--- config.mk ---
export PLATFORM = asap7
export DESIGN_NAME = ram_burst_master
export DESIGN_NICKNAME = d
export VERILOG_FILES = /design/src/rtl/ram_burst_master.sv
export SDC_FILE = /design/constraint.sdc
export NUM_CORES = 1
export LEC_CHECK = 0
export BUFFER_PORTS_ARGS = -buffer_cell BUFx2_ASAP7_75t_R
export CORE_ASPECT_RATIO = 1.4
export CORE_MARGIN = 0.75
export CORE_UTILIZATION = 43
export CORNER = WC
export CTS_CLUSTER_DIAMETER = 8
export DETAILED_ROUTE_END_ITERATION = 8
export GPL_ROUTABILITY_DRIVEN = 1
export HOLD_SLACK_MARGIN = 6.0
export PLACE_DENSITY = 0.69
export SLEW_MARGIN = 30
export SYNTH_ARGS = -nofsm -noshare
export SYNTH_HDL_FRONTEND = slang
export SYNTH_SLANG_ARGS = --single-unit
--- constraint.sdc ---
# times in ps, capacitances in fF
create_clock -name AClkH -period 4470 [get_ports AClkH]
set_input_delay 223.5 -clock AClkH [delete_from_list [all_inputs] [get_ports AClkH]]
set_output_delay 223.5 -clock AClkH [all_outputs]
set_load 0.5 [all_outputs]
--- src/rtl/ram_burst_master.sv ---
// rtl/ram_burst_master.sv - burst initiator converting host bursts into single-port RAM accesses
module ram_burst_master #(
    parameter int CAddrLen = 13,
    parameter int CDataLen = 128,
    parameter int CLenLen  = 8
) (
    input  logic                AClkH,
    input  logic                AResetH,
    input  logic                AClkHEn,
    input  logic                AReqStart,
    input  logic                AReqWr,
    input  logic [CAddrLen-1:0] AReqAddr,
    input  logic [CLenLen-1:0]  AReqLen,
    output logic                ABusy,
    output logic                ADone,
    input  logic [CDataLen-1:0] AWrData,
    input  logic                AWrVld,
    output logic                AWrRdy,
    output logic [CDataLen-1:0] ARdData,
    output logic                ARdVld,
    input  logic                ARdRdy,
    output logic [CAddrLen-1:0] AAddr,
    output logic [CDataLen-1:0] AMosi,
    input  logic [CDataLen-1:0] AMiso,
    output logic                AWrEn,
    output logic                ARdEn
);
    typedef enum logic [1:0] {ST_IDLE, ST_WRITE, ST_READ, ST_DRAIN} state_t;

    state_t              state_q, state_d;
    logic [CAddrLen-1:0] addr_q, addr_d;
    logic [CLenLen-1:0]  cnt_q, cnt_d;
    logic                done_q, done_d;
    logic                inflight_q, inflight_d;

    logic [CDataLen-1:0] buf_q [2];
    logic                rd_ptr_q;
    logic                wr_ptr_q;
    logic [1:0]          occ_q;
    logic                push;
    logic                pop;
    logic                issue;

    // A read issued last enabled cycle always lands in the buffer on this one
    assign push    = inflight_q;
    assign pop     = ARdVld & ARdRdy;
    assign ARdVld  = (occ_q != 2'd0);
    assign ARdData = ARdVld ? buf_q[rd_ptr_q] : '0;
    assign ADone   = done_q;

    // Next-state, counters and RAM-side strobes
    always_comb begin
        state_d    = state_q;
        addr_d     = addr_q;
        cnt_d      = cnt_q;
        done_d     = 1'b0;
        inflight_d = 1'b0;
        issue      = 1'b0;
        ABusy      = (state_q != ST_IDLE);
        AWrRdy     = 1'b0;
        AWrEn      = 1'b0;
        ARdEn      = 1'b0;
        AAddr      = addr_q;
        AMosi      = '0;
        case (state_q)
            ST_IDLE: begin
                if (AReqStart) begin
                    addr_d = AReqAddr;
                    cnt_d  = AReqLen;
                    if (AReqLen == '0) begin
                        done_d = 1'b1;
                    end else begin
                        state_d = AReqWr ? ST_WRITE : ST_READ;
                    end
                end
            end
            ST_WRITE: begin
                AWrRdy = 1'b1;
                AWrEn  = AWrVld;
                AMosi  = AWrData;
                if (AWrVld) begin
                    addr_d = addr_q + CAddrLen'(1);
                    cnt_d  = cnt_q - CLenLen'(1);
                    if (cnt_q == CLenLen'(1)) begin
                        done_d  = 1'b1;
                        state_d = ST_IDLE;
                    end
                end
            end
            ST_READ: begin
                // Buffered plus in-flight words are capped at two so a push never overflows
                issue = ((occ_q + {1'b0, inflight_q}) < 2'd2);
                ARdEn = issue;
                if (issue) begin
                    inflight_d = 1'b1;
                    addr_d     = addr_q + CAddrLen'(1);
                    cnt_d      = cnt_q - CLenLen'(1);
                    if (cnt_q == CLenLen'(1)) begin
                        state_d = ST_DRAIN;
                    end
                end
            end
            ST_DRAIN: begin
                if (!inflight_q && (occ_q == 2'd0)) begin
                    done_d  = 1'b1;
                    state_d = ST_IDLE;
                end
            end
            default: state_d = ST_IDLE;
        endcase
    end

    // Control state register, advancing only on enabled edges
    always_ff @(posedge AClkH or posedge AResetH) begin
        if (AResetH) begin
            state_q    <= ST_IDLE;
            addr_q     <= '0;
            cnt_q      <= '0;
            done_q     <= 1'b0;
            inflight_q <= 1'b0;
        end else if (AClkHEn) begin
            state_q    <= state_d;
            addr_q     <= addr_d;
            cnt_q      <= cnt_d;
            done_q     <= done_d;
            inflight_q <= inflight_d;
        end
    end

    // Two-entry read FIFO; simultaneous push and pop leaves occupancy unchanged
    always_ff @(posedge AClkH or posedge AResetH) begin
        if (AResetH) begin
            buf_q[0] <= '0;
            buf_q[1] <= '0;
            rd_ptr_q <= 1'b0;
            wr_ptr_q <= 1'b0;
            occ_q    <= 2'd0;
        end else if (AClkHEn) begin
            if (push) begin
                buf_q[wr_ptr_q] <= AMiso;
                wr_ptr_q        <= ~wr_ptr_q;
            end
            if (pop) begin
                rd_ptr_q <= ~rd_ptr_q;
            end
            if (push && !pop) begin
                occ_q <= occ_q + 2'd1;
            end else if (pop && !push) begin
                occ_q <= occ_q - 2'd1;
            end
        end
    end
endmodule

--- asap7_excerpts/config.mk ---
# From asap7/config.mk (excerpt)
# The design's config.mk overrides what is set with ?=.
export DONT_USE_CELLS          = *x1p*_ASAP7* *xp*_ASAP7*
export DONT_USE_CELLS          += SDF* ICG*
export IO_PLACER_H             ?= M4
export IO_PLACER_V             ?= M5
export PLACE_DENSITY ?= 0.60
export MIN_ROUTING_LAYER       ?= M2
export MIN_CLK_ROUTING_LAYER   ?= M4
export MAX_ROUTING_LAYER       ?= M7
--- asap7_excerpts/tech.lef ---
# From asap7/lef/asap7_tech_1x_201209.lef (excerpt)
LAYER M2
  TYPE ROUTING ;
  DIRECTION HORIZONTAL ;
  WIDTH 0.018 ;
  PITCH 0.045 0.036 ;
END M2
LAYER M3
  TYPE ROUTING ;
  DIRECTION VERTICAL ;
  PITCH 0.036 ;
  WIDTH 0.018 ;
END M3
LAYER M4
  TYPE ROUTING ;
  DIRECTION HORIZONTAL ;
  PITCH 0.048 ;
  WIDTH 0.024 ;
END M4
LAYER M5
  TYPE ROUTING ;
  DIRECTION VERTICAL ;
  PITCH 0.048 ;
  WIDTH 0.024 ;
END M5
LAYER M6
  TYPE ROUTING ;
  DIRECTION HORIZONTAL ;
  PITCH 0.064 ;
  WIDTH 0.032 ;
END M6
LAYER M7
  TYPE ROUTING ;
  DIRECTION VERTICAL ;
  PITCH 0.064 ;
  WIDTH 0.032 ;
  TYPE ROUTING ;
  DIRECTION VERTICAL ;
END M7
# From asap7/lef/asap7sc7p5t_28_R_1x_220121a.lef (excerpt)
SITE asap7sc7p5t
  CLASS CORE ;
  SIZE 0.054 BY 0.270 ;
END asap7sc7p5t
--- asap7_excerpts/setRC.tcl ---
# From asap7/setRC.tcl (excerpt)
# Resistance in kohm and capacitance in fF, per um of wire. Final timing uses extracted values instead.
set_layer_rc -layer M2 -resistance 4.62311E-02 -capacitance 1.84542E-01
set_layer_rc -layer M3 -resistance 3.63251E-02 -capacitance 1.53955E-01
set_layer_rc -layer M4 -resistance 2.03083E-02 -capacitance 1.89434E-01
set_layer_rc -layer M5 -resistance 1.93005E-02 -capacitance 1.71593E-01
set_layer_rc -layer M6 -resistance 1.18619E-02 -capacitance 1.76146E-01
set_layer_rc -layer M7 -resistance 1.25311E-02 -capacitance 1.47030E-01
set_wire_rc -signal -resistance 3.23151E-02 -capacitance 1.73323E-01
set_wire_rc -clock -resistance 5.13971E-02 -capacitance 1.44549E-01
--- asap7_excerpts/cells.lib ---
/* An excerpt, not the whole library; the values are those that the flow read. It holds, for a
   selection of cell families, the type with the most instances after synthesis (run 1). Some cells
   of the worst setup path after synthesis (run 1) are included. Some of that path's arcs have their
   delay table, with only the index points near the path's slews and loads. Of an arc's conditions,
   only those that set its delay on the path are kept. Units and nominal conditions, the same in
   each file, are given once. Everything else is left out. */
/* asap7/lib/NLDM/asap7sc7p5t_INVBUF_RVT_SS_nldm_220122.lib.gz */
library (asap7sc7p5t_INVBUF_RVT_SS_nldm_211120) {
  delay_model : table_lookup;
  capacitive_load_unit (1,ff);
  leakage_power_unit : "1pW";
  time_unit : "1ps";
  voltage_unit : "1V";
  nom_temperature : 100;
  nom_voltage : 0.63;
  operating_conditions (PVT_0P63V_100C) {
    process : 1;
    temperature : 100;
    voltage : 0.63;
  }
  lu_table_template (delay_template_7x7_x1) {
    variable_1 : input_net_transition;
    variable_2 : total_output_net_capacitance;
  }
  cell (BUFx2_ASAP7_75t_R) {
    area : 0.0729;
    leakage_power () {
      value : 1885.9;
    }
    pin (Y) {
      direction : output;
      function : "A";
      timing () {
        related_pin : "A";
        timing_sense : positive_unate;
        timing_type : combinational;
        cell_rise (delay_template_7x7_x1) {
          index_1 ("5, 10, 20, 40, 80");
          index_2 ("1.44, 2.88, 5.76");
          values ( \
            "24.4071, 29.7048, 39.3654", \
            "26.3042, 31.6256, 41.1868", \
            "29.897, 35.1704, 44.8399", \
            "36.702, 41.9959, 51.6744", \
            "46.8935, 52.3365, 62.1418" \
          );
        }
      }
    }
    pin (A) {
      direction : input;
      capacitance : 0.5065;
      rise_capacitance : 0.5065;
      fall_capacitance : 0.506375;
    }
  }
  cell (BUFx3_ASAP7_75t_R) {
    area : 0.08748;
    pin (Y) {
      direction : output;
      function : "A";
      timing () {
        related_pin : "A";
        timing_sense : positive_unate;
        timing_type : combinational;
        cell_fall (delay_template_7x7_x1) {
          index_1 ("20, 40, 80");
          index_2 ("5.76, 11.52");
          values ( \
            "39.1304, 49.1311", \
            "46.0787, 56.0753", \
            "57.2445, 67.4644" \
          );
        }
      }
    }
    pin (A) {
      direction : input;
      capacitance : 0.587707;
      rise_capacitance : 0.587656;
      fall_capacitance : 0.587707;
    }
  }
}
/* asap7/lib/NLDM/asap7sc7p5t_OA_RVT_SS_nldm_211120.lib.gz */
library (asap7sc7p5t_OA_RVT_SS_nldm_211120) {
  lu_table_template (delay_template_7x7_x1) {
    variable_1 : input_net_transition;
    variable_2 : total_output_net_capacitance;
  }
  cell (OA211x2_ASAP7_75t_R) {
    area : 0.11664;
    pin (Y) {
      direction : output;
      function : "(A1 * B * C) + (A2 * B * C)";
      timing () {
        related_pin : "B";
        timing_sense : positive_unate;
        timing_type : combinational;
        when : "(A1 * !A2 * C)";
        cell_rise (delay_template_7x7_x1) {
          index_1 ("20, 40");
          index_2 ("1.44, 2.88");
          values ( \
            "42.9015, 49.4173", \
            "48.0849, 54.5806" \
          );
        }
      }
    }
    pin (A1) {
      direction : input;
      capacitance : 0.452518;
      rise_capacitance : 0.450054;
      fall_capacitance : 0.452518;
    }
    pin (A2) {
      direction : input;
      capacitance : 0.481403;
      rise_capacitance : 0.481403;
      fall_capacitance : 0.480953;
    }
    pin (B) {
      direction : input;
      capacitance : 0.364942;
      rise_capacitance : 0.364942;
      fall_capacitance : 0.359935;
    }
    pin (C) {
      direction : input;
      capacitance : 0.375156;
      rise_capacitance : 0.375156;
      fall_capacitance : 0.368269;
    }
  }
  cell (OA21x2_ASAP7_75t_R) {
    area : 0.10206;
    leakage_power () {
      value : 2495.68;
    }
    pin (Y) {
      direction : output;
      function : "(A1 * B) + (A2 * B)";
    }
    pin (A1) {
      direction : input;
      capacitance : 0.513005;
      rise_capacitance : 0.508331;
      fall_capacitance : 0.513005;
    }
    pin (A2) {
      direction : input;
      capacitance : 0.542924;
      rise_capacitance : 0.542924;
      fall_capacitance : 0.542145;
    }
    pin (B) {
      direction : input;
      capacitance : 0.531608;
      rise_capacitance : 0.531608;
      fall_capacitance : 0.525547;
    }
  }
}
/* asap7/lib/NLDM/asap7sc7p5t_SEQ_RVT_SS_nldm_220123.lib */
library (asap7sc7p5t_SEQ_RVT_SS_nldm_220123) {
  lu_table_template (delay_template_7x7) {
    variable_1 : input_net_transition;
    variable_2 : total_output_net_capacitance;
  }
  cell (DFFASRHQNx1_ASAP7_75t_R) {
    area : 0.37908;
    leakage_power () {
      value : 4004.39;
    }
    pin (QN) {
      direction : output;
      function : "IQN";
      timing () {
        related_pin : "CLK";
        timing_sense : non_unate;
        timing_type : rising_edge;
        cell_fall (delay_template_7x7) {
          index_1 ("5, 10, 20");
          index_2 ("0.72, 1.44");
          values ( \
            "80.3453, 89.6984", \
            "82.1774, 91.5516", \
            "85.879, 95.2297" \
          );
        }
      }
    }
    pin (CLK) {
      direction : input;
      capacitance : 0.433982;
      rise_capacitance : 0.433982;
      fall_capacitance : 0.433396;
    }
    pin (D) {
      direction : input;
      capacitance : 0.527811;
      rise_capacitance : 0.527811;
      fall_capacitance : 0.521693;
    }
    pin (RESETN) {
      direction : input;
      capacitance : 0.704025;
      rise_capacitance : 0.704025;
      fall_capacitance : 0.701066;
    }
    pin (SETN) {
      direction : input;
      capacitance : 1.02641;
      rise_capacitance : 1.02641;
      fall_capacitance : 1.0259;
    }
    ff (IQN,IQNN) {
      clear : "!SETN";
      clocked_on : "CLK";
      next_state : "!D";
      preset : "!RESETN";
    }
  }
}
/* asap7/lib/NLDM/asap7sc7p5t_SIMPLE_RVT_SS_nldm_211120.lib.gz */
library (asap7sc7p5t_SIMPLE_RVT_SS_nldm_211120) {
  lu_table_template (delay_template_7x7_x1) {
    variable_1 : input_net_transition;
    variable_2 : total_output_net_capacitance;
  }
  cell (NAND2x1_ASAP7_75t_R) {
    area : 0.08748;
    leakage_power () {
      value : 1019.9;
    }
    pin (Y) {
      direction : output;
      function : "(!A) + (!B)";
      timing () {
        related_pin : "A";
        timing_sense : negative_unate;
        timing_type : combinational;
        cell_rise (delay_template_7x7_x1) {
          index_1 ("20, 40");
          index_2 ("1.44, 2.88");
          values ( \
            "25.1208, 34.5319", \
            "32.5429, 42.1174" \
          );
        }
      }
    }
    pin (A) {
      direction : input;
      capacitance : 0.924899;
      rise_capacitance : 0.924899;
      fall_capacitance : 0.89242;
    }
    pin (B) {
      direction : input;
      capacitance : 0.924444;
      rise_capacitance : 0.924352;
      fall_capacitance : 0.924444;
    }
  }
}
Cells and area after synthesis (run 1), for the excerpt's cell types
{ "synth_cells_by_type": {"columns": ["cell_type", "count", "total_area_um2"], "rows": [
  ["NAND2x1", 390, 34.117],
  ["DFFASRHQNx1", 285, 108.038],
  ["BUFx2", 266, 19.391],
  ["OA21x2", 263, 26.842],
  ["OA211x2", 139, 16.213],
  ["BUFx3", 2, 0.175],
  ["other types (29)", 426, 33.242],
  ["total", 1771, 238.018]
]} }

Cell delays on the worst setup path before layout (run 1)
Ideal clock, no wire load.
{ "synth_path_start": {"path_kind": "register to output", "launch_clk_at_ps": 0.0} }
{ "synth_arcs": {"columns": ["cell_type", "pins", "edges", "input_transition_ps", "fanout", "output_load_fF", "arc_delay_ps"], "rows": [
  ["DFFASRHQNx1", "CLK->QN", "rise->fall", 0.0, 1, 0.59, 76.8],
  ["BUFx3", "A->Y", "fall->fall", 33.2, 8, 6.35, 44.7],
  ["NAND2x1", "A->Y", "fall->rise", 28.5, 5, 2.54, 35.5],
  ["BUFx2", "A->Y", "rise->rise", 48.5, 10, 5.06, 51.6],
  ["BUFx2", "A->Y", "rise->rise", 42.0, 10, 3.78, 45.6],
  ["OA211x2", "B->Y", "rise->rise", 33.1, 1, 0.51, 42.1],
  ["BUFx2", "A->Y", "rise->rise", 16.3, 1, 0.50, 25.1]
]} }
{ "synth_path_end": {"t_arrival_ps": 321.4, "t_required_ps": 4246.5, "slack_ps": 3925.1} }

==> results_tabular.tex, run 1 <==
\begin{tabular}{lr}
\hline
Metric & Value \\
\hline
\multicolumn{2}{l}{\textbf{Status}} \\
Run status & complete, no violations \\
\multicolumn{2}{l}{\textbf{Placed design}} \\
Number of instances in the placed design & 2572 \\
Number of port buffers & 558 \\
Placer's final routability congestion estimate & 0.6091 \\
DP Wirelength & 4414 µm \\
Cell area reported after detailed placement & 280.8 µm² \\
\multicolumn{2}{l}{\textbf{Pwr}} \\
Peak VDD IR & 0.0005110 V \\
Total power density per cell area & 1179 mW/mm² \\
LEAKAGE & 3045 nW \\
\multicolumn{2}{l}{\textbf{Hold path}} \\
Worst Hold Endpoint & cnt\_q[7]\$\_DFFE\_PP0P\_ \\
Hold path start & cnt\_q[7]\$\_DFFE\_PP0P\_ \\
Min-Delay Path Class & register to register \\
Hold path depth & 1 \\
\multicolumn{2}{l}{\textbf{Synth}} \\
Synth Cell Area & 238.0 µm² \\
Sequential area share after synthesis & 0.4539 \\
Number of cells produced by synthesis & 1771 \\
Register bit count reported by yosys & 285 \\
Fraction of registers with async set or reset after synthesis & 1.000 \\
Number of warnings printed during yosys synthesis & 1 \\
Post-synth top flop & DFFASRHQNx1 \\
Number of distinct library cells after synthesis & 35 \\
Mapped Avg Cell Area & 0.1344 µm² \\
\multicolumn{2}{l}{\textbf{Clock tree}} \\
Clock Path Buffers & 3 \\
Clk pin slew, worst setup/hold paths & 23 ps \\
Quantity of hold-fixing buffers added after cts & 0 \\
Number of post-CTS setup repair buffers & 0 \\
CTS Root Cell & BUFx8 \\
Worst-Skew Late Latency & 123 ps \\
Number of clock buffers inserted by TritonCTS & 18 \\
Number of clock sinks seen by CTS & 285 \\
Resized cells post-CTS & 0 \\
TritonCTS clock tree & done \\
H-tree depth & 1 \\
\multicolumn{2}{l}{\textbf{Floorplanning}} \\
Initial core utilization & 0.4349 \\
I/O pin count & 559 \\
Y dimension of the die & 29.34 µm \\
Floorplan die area & 627.4 µm² \\
Standard cell core area & 547.3 µm² \\
Die W & 21.38 µm \\
Count of standard-cell rows & 102 \\
\multicolumn{2}{l}{\textbf{Timing}} \\
Max Slew Vio Count & 0 \\
Final Hold Viols & 0 \\
Worst hold margin & 88.26 ps \\
Final critical-path required period & 902.1 ps \\
Maximum clock frequency & 1109 MHz \\
Unrepaired setup endpoints after global routing & no \\
Actual transition at the worst max-transition pin & 231.2 ps \\
Number of setup violations in the final report & 0 \\
Max-slew headroom at the worst pin & 0.2774 \\
Post-Route Skew & 10.68 ps \\
Final period utilization & 0.2018 \\
Fin Setup TNS & 0 ps \\
\multicolumn{2}{l}{\textbf{Setup path}} \\
Kind of start point of the critical path & register \\
Critical Path End Type & primary output \\
Cells on worst reg2reg path & 12 \\
Origin of the critical flop-to-flop path & inflight\_q\$\_DFFE\_PP0P\_ \\
Kind of critical path & register to primary output \\
CP arrival & 679 ps \\
Worst reg-to-reg setup slack & 3640 ps \\
RR Endpoint & buf\_q[177]\$\_DFFE\_PP0P\_ \\
Maximum fanout encountered on the critical timing path & 51 \\
Data required time of the critical path & 4247 ps \\
\multicolumn{2}{l}{\textbf{Route}} \\
Routed WL per cell & 2.284 µm \\
Routed via count & 18200 \\
Total DRC errors in the routed layout & 0 \\
Antenna violation net count after detailed routing & 0 \\
DRT M2 WL & 2034 µm \\
Number of vias per cell & 6.929 \\
Length of routed M3 wiring & 2573 µm \\
Wire length after detailed routing & 6000 µm \\
TritonRoute pass-1 iters & 4 \\
DRC violation total after the first TritonRoute iteration & 494 \\
Wire length on M4 & 976 µm \\
\multicolumn{2}{l}{\textbf{Global route}} \\
Vias in the first global route & 16560 \\
Maximum number of pins on one net before global-route repair & 96 \\
Overall fraction of global-route tracks in use & 0.1106 \\
First-pass GRT wire length & 9055 µm \\
Final global-route overflow total & 0 \\
\multicolumn{2}{l}{\textbf{Layout}} \\
Area occupied by registers & 108.0 µm² \\
Ant diodes & 0 \\
Commonest cells after routing, fill and taps aside & 563 x BUFx2, 390 x NAND2x1, 285 x DFFASRHQNx1, 285 x TIEHIx1, 263 x OA21x2 \\
Share of cells above drive strength 1 & 0.4424 \\
Count of placed standard cells in the final layout, fillers left out & 2627 \\
Filler cell count in the final layout & 2828 \\
Commonest non-fill, non-tap cell in the layout & BUFx2 \\
Multi-input gate area & 102.5 µm² \\
Design area & 295.4 µm² \\
Synth-to-Final Area Change & 24.10\% \\
Final net count & 2698 \\
\multicolumn{2}{l}{\textbf{Job}} \\
Number of maximum-capacitance constraint violations & 0 \\
\hline
\end{tabular}
per-layer routing:
metal	GRT usage	vias to the layer above	share of wire
M1	-	6720	-
M2	0.2462	9796	0.34
M3	0.1934	1331	0.43
M4	0.06900	356	0.16
M5	0.04447	0	0.069
M6	0	0	0
M7	0	-	0
flip-flops by register name, summed over array words and instances, names as in the netlist:
name and cells:
AAddr 13, ADone 1, buf_q 256, cnt_q 8, inflight_q 1, occ_q 2, rd_ptr_q 1, state_q 2
wr_ptr_q 1
cells in the mapped netlist, types with 4 or more instances:
library cell | count | area share
NAND2x1 | 390 | 0.14
DFFASRHQNx1 | 285 | 0.45
BUFx2 | 266 | 0.081
OA21x2 | 263 | 0.11
INVx1 | 165 | 0.030
AND3x1 | 144 | 0.053
OA211x2 | 139 | 0.068
OR3x1 | 12 | 0.0044
OAI22x1 | 10 | 0.0061
AO21x1 | 9 | 0.0033
AND2x2 | 8 | 0.0029
AND4x1 | 8 | 0.0034
AOI21x1 | 8 | 0.0039
OA22x2 | 8 | 0.0049
OR4x1 | 8 | 0.0034
NOR2x1 | 7 | 0.0026
AND5x1 | 6 | 0.0029
AO32x1 | 4 | 0.0020
AOI22x1 | 4 | 0.0025
cell type report:
class                           instances  area share
Clock buffer                           24     0.02162
Timing Repair Buffer                  611      0.1748
Tie cell                              285     0.04220
Sequential cell                       285      0.3658
Tap cell                              204     0.02014
Clock inverter                          5    0.003357
Multi-Input combinational cell       1047      0.3471
Inverter                              166     0.02503
critical path, stage by stage (launching register included):
cell and delay [ps]:
DFFASRHQNx1 165, INVx5 84, BUFx16f 64, BUFx2 117, AND3x1 66, BUFx2 29
cell families (layout without fill, tap and decap cells):
family	Yosys count	after routing	share of synthesized area
and+or+nand+nor	590	590	0.2196
DFF	285	285	0.4539
AOI/OAI and AO/OA	452	452	0.2078
buffers and inverters	438	806	0.1152
other	1	285	0.0001838
xor gates and xnor gates	5	5	0.003369
report_power, final:
part	total (mW)	switching (mW)	internal (mW)
Combinational	0.181	0.0751	0.103
Sequential	0.122	0.0216	0.0996
Clock	0.0455	0.0213	0.0241
metrics by stage:
stage	power, mW	util	setup slack, ps
2_1_floorplan	0.2675	-	2858
4_1_cts	0.3440	0.5266	3483
6_report	0.3481	0.5397	3568
3_5_place_dp	0.2980	0.5132	3510
5_1_grt	0.3626	0.5397	3539
3_3_place_gp	0.2960	0.5101	3514
how the worst max path moves through the flow:
stage / startpoint / to / slack [ps] / depth (start not counted)
4_1_cts: rd_ptr_q$_DFFE_PP0P_ / ARdData[98] / 3483 / 5
5_1_grt: state_q[0]$_DFFE_PP0P_ / AMosi[50] / 3539 / 5
3_3_place_gp: AClkHEn / buf_q[43]$_DFFE_PP0P_ / 3514 / 7
6_report: state_q[0]$_DFFE_PP0P_ / AMosi[78] / 3568 / 5
2_1_floorplan: AResetH / AAddr[0]$_DFFE_PP0P_ / 2858 / 1
3_5_place_dp: AClkHEn / buf_q[43]$_DFFE_PP0P_ / 3510 / 7
(Power assumes the default switching activity.)
==> inputs of run 2 (changes only) <==
clock period = 850 ps   (was 4470 ps; I/O delays follow)
==> run 2 against run 1 <==
Die area stayed put. Largest power group unchanged. Count of clock-buffer cells in the layout unchanged. Critical path depth is 1 lower. Critical endpoint is now AMosi[51].
==> results_tabular.tex, run 2 (synthesis gave the netlist of run 1 again) <==
\begin{tabular}{lr}
\hline
Metric & Value \\
\hline
\multicolumn{2}{l}{\textbf{Placed design}} \\
Number of port buffers & 558 (unchanged) \\
Pre-CTS worst setup slack & 268.4 ps (was 3510 ps) \\
Placer's final routability congestion estimate & 0.6053 (was 0.6091) \\
DP Wirelength & 4412 µm (was 4414 µm) \\
Cell area reported after detailed placement & 281.8 µm² (was 280.8 µm²) \\
\multicolumn{2}{l}{\textbf{Floorplanning}} \\
Count of standard-cell rows & 102 (unchanged) \\
Floorplan die area & 627.4 µm² (unchanged) \\
I/O pin count & 559 (unchanged) \\
Standard cell core area & 547.3 µm² (unchanged) \\
Y dimension of the die & 29.34 µm (unchanged) \\
Die W & 21.38 µm (unchanged) \\
Initial core utilization & 0.4349 (unchanged) \\
\multicolumn{2}{l}{\textbf{Pwr}} \\
Final total power & 1.922 mW (was 348.1 µW) \\
LEAKAGE & 3487 nW (was 3045 nW) \\
Peak VDD IR & 0.002896 V (was 0.0005110 V) \\
Total power density per cell area & 5758 mW/mm² (was 1179 mW/mm²) \\
\multicolumn{2}{l}{\textbf{Timing}} \\
Number of setup violations in the final report & 0 (unchanged) \\
Final critical-path required period & 692.6 ps \\
Final period utilization & 0.8148 \\
Max-slew headroom at the worst pin & 0.3206 (was 0.2774) \\
Worst hold margin & 7.574 ps (was 88.26 ps) \\
Final Hold Viols & 0 (unchanged) \\
Maximum clock frequency & 1444 MHz \\
Max Slew Vio Count & 0 (unchanged) \\
Final setup slack of the worst path & 157.4 ps (was 3568 ps) \\
Post-Route Skew & 11.10 ps (was 10.68 ps) \\
Fin Setup TNS & 0 ps (unchanged) \\
Actual transition at the worst max-transition pin & 217.4 ps (was 231.2 ps) \\
Unrepaired setup endpoints after global routing & no (unchanged) \\
\multicolumn{2}{l}{\textbf{Setup path}} \\
Critical Path End Type & primary output (unchanged) \\
Data required time of the critical path & 808 ps (was 4247 ps) \\
Maximum fanout encountered on the critical timing path & 93 (was 51) \\
Timing startpoint of the critical path & state\_q[0]\$\_DFFE\_PP0P\_ (unchanged) \\
Kind of critical path & register to primary output (unchanged) \\
Origin of the critical flop-to-flop path & inflight\_q\$\_DFFE\_PP0P\_ (unchanged) \\
CP arrival & 650 ps (was 679 ps) \\
Kind of start point of the critical path & register (unchanged) \\
\multicolumn{2}{l}{\textbf{Route}} \\
Wire length after detailed routing & 6518 µm (was 6000 µm) \\
Number of vias per cell & 6.549 (was 6.929) \\
Routed WL per cell & 2.039 µm (was 2.284 µm) \\
Routed via count & 20930 (was 18200) \\
Total DRC errors in the routed layout & 0 (unchanged) \\
Antenna violation net count after detailed routing & 0 (unchanged) \\
TritonRoute pass-1 iters & 4 (unchanged) \\
DRC violation total after the first TritonRoute iteration & 497 (was 494) \\
\multicolumn{2}{l}{\textbf{Layout}} \\
Share of cells above drive strength 1 & 0.5485 (was 0.4424) \\
Final net count & 3263 (was 2698) \\
Number of flip-flops under the largest register name & 256 (unchanged) \\
Ant diodes & 0 (unchanged) \\
Commonest non-fill, non-tap cell in the layout & BUFx2 (unchanged) \\
Design area & 333.8 µm² (was 295.4 µm²) \\
Commonest cells after routing, fill and taps aside & 1147 x BUFx2, 390 x NAND2x1, 285 x DFFASRHQNx1, 285 x TIEHIx1, 263 x OA21x2 (was 563 x BUFx2, 390 x NAND2x1, 285 x DFFASRHQNx1, 285 x TIEHIx1, 263 x OA21x2) \\
Synth-to-Final Area Change & 40.25\% (was 24.10\%) \\
Largest register by flop count & buf\_q (unchanged) \\
Filler cell count in the final layout & 2771 (was 2828) \\
\multicolumn{2}{l}{\textbf{Job}} \\
Number of maximum-capacitance constraint violations & 0 (unchanged) \\
\multicolumn{2}{l}{\textbf{Clock tree}} \\
Clock Path Buffers & 3 (unchanged) \\
H-tree depth & 1 (unchanged) \\
Number of post-CTS setup repair buffers & 0 (unchanged) \\
Resized cells post-CTS & 0 (unchanged) \\
Number of clock buffers inserted by TritonCTS & 19 (was 18) \\
TritonCTS clock tree & done (unchanged) \\
CTS Root Cell & BUFx8 (unchanged) \\
Clk pin slew, worst setup/hold paths & 26 ps (was 23 ps) \\
Worst-Skew Late Latency & 127 ps (was 123 ps) \\
Quantity of hold-fixing buffers added after cts & 525 (was 0) \\
Number of clock sinks seen by CTS & 285 (unchanged) \\
\multicolumn{2}{l}{\textbf{Global route}} \\
Maximum number of pins on one net before global-route repair & 94 (was 96) \\
Vias in the first global route & 19540 (was 16560) \\
Overall fraction of global-route tracks in use & 0.1201 (was 0.1106) \\
First-pass GRT wire length & 10040 µm (was 9055 µm) \\
Final global-route overflow total & 0 (unchanged) \\
\multicolumn{2}{l}{\textbf{Hold path}} \\
Hold path start & AReqAddr[0] (was cnt\_q[7]\$\_DFFE\_PP0P\_) \\
Min-Delay Path Class & input port to register (was register to register) \\
\multicolumn{2}{l}{\textbf{Status}} \\
Run status & complete, no violations (unchanged) \\
\hline
\end{tabular}
[run 2: cell types whose count changed in the layout (fill, tap and decap cells not counted), moves of 3 or more]
cell | previous run | this run
BUFx10 | 4 | 1
BUFx12f | 5 | 2
BUFx16f | 35 | 24
BUFx2 | 563 | 1147
BUFx3 | 6 | 2
BUFx5 | 12 | 6
BUFx6f | 2 | 8
INVx6 | 0 | 3
[run 2: final cells by class]
| cell class | count | area [µm²] | share of cell area |
|---|---|---|---|
| timing repair buffer | 1175 | 89.14 | 0.2670 |
| multi-input combinational | 1047 | 102.5 | 0.3071 |
| tie | 285 | 12.47 | 0.03734 |
| sequential | 285 | 108.0 | 0.3236 |
| clock buffer | 24 | 6.459 | 0.01935 |
| clock inverter | 10 | 1.837 | 0.005503 |
| tap | 204 | 5.949 | 0.01782 |
| inverter | 166 | 7.407 | 0.02219 |
[run 2: path summary, 6_finish.rpt]
path                                          end  slack [ps]  depth (start not counted)
max                                     AMosi[51]         157                          4
max in group asynchronous  buf_q[193]$_DFFE_PP0P_         562                         10
min in group asynchronous    AAddr[5]$_DFFE_PP0P_          35                          6
min                          AAddr[0]$_DFFE_PP0P_           8                          5
min reg2reg                 AAddr[12]$_DFFE_PP0P_          88                          1
max reg2reg                buf_q[170]$_DFFE_PP0P_         237                          8
[run 2: metal layers]
metal,up-vias,wire [µm],track usage
M5,0,286,0.03111
M1,7854,-,-
M6,0,0,0
M3,1555,3264,0.2523
M7,-,0,0
M4,326,845,0.04235
M2,11200,2122,0.2613
[run 2: worst max-delay path, stage by stage, from the launching register on]
cell and delay (ps):
DFFASRHQNx1 160, INVx4 90, BUFx5 122, AND3x1 70
BUFx2 32
[run 2: report_power, final]
part	internal (mW)	total (mW)	switching, mW	leakage [nW]
Clock	0.132	0.254	0.122	161
Sequential	0.524	0.641	0.117	795
Combinational	0.602	1.03	0.423	2530
Total	1.26	1.92	0.661	3490
[run 2: per-stage QoR]
step,utilization,instances
floorplan,-,2055
global placement,0.5127,2581
detailed placement,0.5149,2585
CTS,0.6000,3144
global route,0.6100,3196
finish,0.6100,3196
==> inputs of run 3 (changes only) <==
PLACE_DENSITY = 0.72   (was 0.69)
clock period = 620 ps   (was 850 ps; I/O delays follow)
==> run 3 against run 2 <==
Count of clock-buffer cells in the layout is 1 higher. Largest cell class unchanged. Non-clock buffer count is 34 higher. Critical path type unchanged. Worst setup slack worse by 130 ps.
==> results_tabular.tex, run 3 (synthesis gave the netlist of run 1 again) <==
\begin{tabular}{lr}
\hline
Metric & Value \\
\hline
\multicolumn{2}{l}{\textbf{Status}} \\
Run status & complete, no violations (unchanged) \\
\multicolumn{2}{l}{\textbf{Layout}} \\
Largest register by flop count & buf\_q (unchanged) \\
Synth-to-Final Area Change & 41.16\% (was 40.25\%) \\
Share of cells above drive strength 1 & 0.5537 (was 0.5485) \\
Commonest cells after routing, fill and taps aside & 1181 x BUFx2, 390 x NAND2x1, 285 x DFFASRHQNx1, 285 x TIEHIx1, 263 x OA21x2 (was 1147 x BUFx2, 390 x NAND2x1, 285 x DFFASRHQNx1, 285 x TIEHIx1, 263 x OA21x2) \\
Number of flip-flops under the largest register name & 256 (unchanged) \\
Final net count & 3298 (was 3263) \\
Utilization of the core after routing & 0.6139 (was 0.6100) \\
Commonest non-fill, non-tap cell in the layout & BUFx2 (unchanged) \\
Ant diodes & 0 (unchanged) \\
Filler cell count in the final layout & 2488 (was 2771) \\
\multicolumn{2}{l}{\textbf{Setup path}} \\
Critical Path End Type & primary output (unchanged) \\
Max stage delay on crit path & 122 ps (was 160 ps) \\
Kind of start point of the critical path & register (unchanged) \\
CP arrival & 566 ps (was 650 ps) \\
Worst path slowest cell & DFFASRHQNx1 (unchanged) \\
Maximum fanout encountered on the critical timing path & 85 (was 93) \\
Data required time of the critical path & 589 ps (was 808 ps) \\
Cell Chain, Critical Path & BUFx6f -> BUFx6f -> AND3x1 -> BUFx2 (was INVx4 -> BUFx5 -> AND3x1 -> BUFx2) \\
Kind of critical path & register to primary output (unchanged) \\
Dominant cell type by count on the critical path & BUFx6f \\
\multicolumn{2}{l}{\textbf{Timing}} \\
Max-slew headroom at the worst pin & 0.2844 (was 0.3206) \\
Post-Route Skew & 11.89 ps (was 11.10 ps) \\
Actual transition at the worst max-transition pin & 229.0 ps (was 217.4 ps) \\
Final Hold Viols & 0 (unchanged) \\
Maximum clock frequency & 1676 MHz \\
Fin Setup TNS & 0 ps (unchanged) \\
Worst hold margin & 13.50 ps (was 7.574 ps) \\
Final critical-path required period & 596.7 ps \\
Final period utilization & 0.9625 \\
Unrepaired setup endpoints after global routing & no (unchanged) \\
Max Slew Vio Count & 0 (unchanged) \\
Number of setup violations in the final report & 0 (unchanged) \\
\multicolumn{2}{l}{\textbf{Route}} \\
DRC violation total after the first TritonRoute iteration & 497 (unchanged) \\
Wire length after detailed routing & 6980 µm (was 6518 µm) \\
Antenna violation net count after detailed routing & 0 (unchanged) \\
TritonRoute pass-1 iters & 4 (unchanged) \\
Routed via count & 21440 (was 20930) \\
Routed WL per cell & 2.160 µm (was 2.039 µm) \\
Total DRC errors in the routed layout & 0 (unchanged) \\
Number of vias per cell & 6.634 (was 6.549) \\
\multicolumn{2}{l}{\textbf{Pwr}} \\
Peak VDD IR & 0.003804 V (was 0.002896 V) \\
Sw Pwr & 921.2 µW (was 661.3 µW) \\
Final total power & 2.665 mW (was 1.922 mW) \\
Total power density per cell area & 7933 mW/mm² (was 5758 mW/mm²) \\
Switching share of power & 0.3456 (was 0.3440) \\
LEAKAGE & 3498 nW (was 3487 nW) \\
Part of the total power dissipated in combinational logic & 0.537 (was 0.534) \\
Total internal power & 1.741 mW (was 1.257 mW) \\
Part of the power in the clock network & 0.136 (was 0.132) \\
Sequential Power Share & 0.327 (was 0.334) \\
\multicolumn{2}{l}{\textbf{Floorplanning}} \\
Count of standard-cell rows & 102 (unchanged) \\
Die W & 21.38 µm (unchanged) \\
Standard cell core area & 547.3 µm² (unchanged) \\
I/O pin count & 559 (unchanged) \\
Y dimension of the die & 29.34 µm (unchanged) \\
Floorplan die area & 627.4 µm² (unchanged) \\
Initial core utilization & 0.4349 (unchanged) \\
\multicolumn{2}{l}{\textbf{Placed design}} \\
Number of port buffers & 558 (unchanged) \\
Placer's final routability congestion estimate & 0.6346 (was 0.6053) \\
DP Wirelength & 4708 µm (was 4412 µm) \\
\multicolumn{2}{l}{\textbf{Global route}} \\
Overall fraction of global-route tracks in use & 0.1278 (was 0.1201) \\
Final global-route overflow total & 0 (unchanged) \\
First-pass GRT wire length & 10460 µm (was 10040 µm) \\
Vias in the first global route & 19840 (was 19540) \\
Maximum number of pins on one net before global-route repair & 102 (was 94) \\
\multicolumn{2}{l}{\textbf{Clock tree}} \\
H-tree depth & 1 (unchanged) \\
TritonCTS clock tree & done (unchanged) \\
Worst-Skew Late Latency & 128 ps (was 127 ps) \\
Clock Path Buffers & 3 (unchanged) \\
Number of clock buffers inserted by TritonCTS & 20 (was 19) \\
CTS Root Cell & BUFx8 (unchanged) \\
Clk pin slew, worst setup/hold paths & 21 ps (was 26 ps) \\
Number of clock sinks seen by CTS & 285 (unchanged) \\
\multicolumn{2}{l}{\textbf{Hold path}} \\
Min-Delay Path Class & input port to register (unchanged) \\
\multicolumn{2}{l}{\textbf{Job}} \\
Number of maximum-capacitance constraint violations & 0 (unchanged) \\
\hline
\end{tabular}
## run 3: what timing repair did
item                                    in CTS  in global routing
setup buffers                                0                  3
endpoints found under the hold margin      363                 51
hold buffers                               526                 72
endpoints found under the setup margin      85                 82
## run 3: final cells by class
cell class              count  area, µm²  share of cell area
repair buffers           1209      90.24              0.2686
clock buffers              25      6.794             0.02022
clock inverters            10      2.493            0.007421
multi-input cells        1047      102.5              0.3052
well taps                 204      5.949             0.01771
flip-flops and latches    285      108.0              0.3216
tie cells                 285      12.47             0.03710
inverters                 166      7.480             0.02226
## run 3: path summary, 6_finish.rpt
kind,startpoint,end,slack (ps),cells after the start
worst max-delay path,state_q[1]$_DFFE_PP0P_,AMosi[52],23,4
worst max register to register,occ_q[0]$_DFFE_PP0P_,AAddr[8]$_DFFE_PP0P_,78,5
worst min register to register,cnt_q[7]$_DFFE_PP0P_,cnt_q[7]$_DFFE_PP0P_,88,1
max in group asynchronous,AResetH,buf_q[160]$_DFFE_PP0P_,464,7
min in group asynchronous,AResetH,wr_ptr_q$_DFFE_PP0P_,33,6
worst min-delay path,AReqLen[7],cnt_q[7]$_DFFE_PP0P_,13,6
## run 3: worst max-delay path: cells and delay by family, from the launching register on
kind / cells / cell delay, ps
buffers and inverters: 3 / 194
flip-flops: 1 / 122
AND/OR/NAND/NOR: 1 / 72
## run 3: power groups by stage
stage          logic, mW  registers [mW]  clock network, mW
5_1_grt             1.50           0.881              0.381
3_3_place_gp        1.25           0.873                  0
3_5_place_dp        1.26           0.878                  0
2_1_floorplan       1.05           0.859                  0
4_1_cts             1.39           0.870              0.367
6_report            1.43           0.870              0.363
## run 3: per-layer routing
metal	up-vias	track usage	routed length, µm
M1	7924	-	-
M2	11400	0.2690	2130
M3	1750	0.2571	3358
M4	359	0.05496	1040
M5	0	0.04784	451
M6	0	0	0
M7	-	0	0
## run 3: per-stage QoR
step | area [µm²] | setup WS [ps] | cells
CTS | 329.3 | 0.6263 | 3151
detailed placement | 281.5 | 99.75 | 2590
floorplan | 250.5 | 144.0 | 2055
finish | 336.0 | 23.27 | 3231
global placement | 281.5 | 104.5 | 2590
global route | 336.0 | 12.39 | 3231
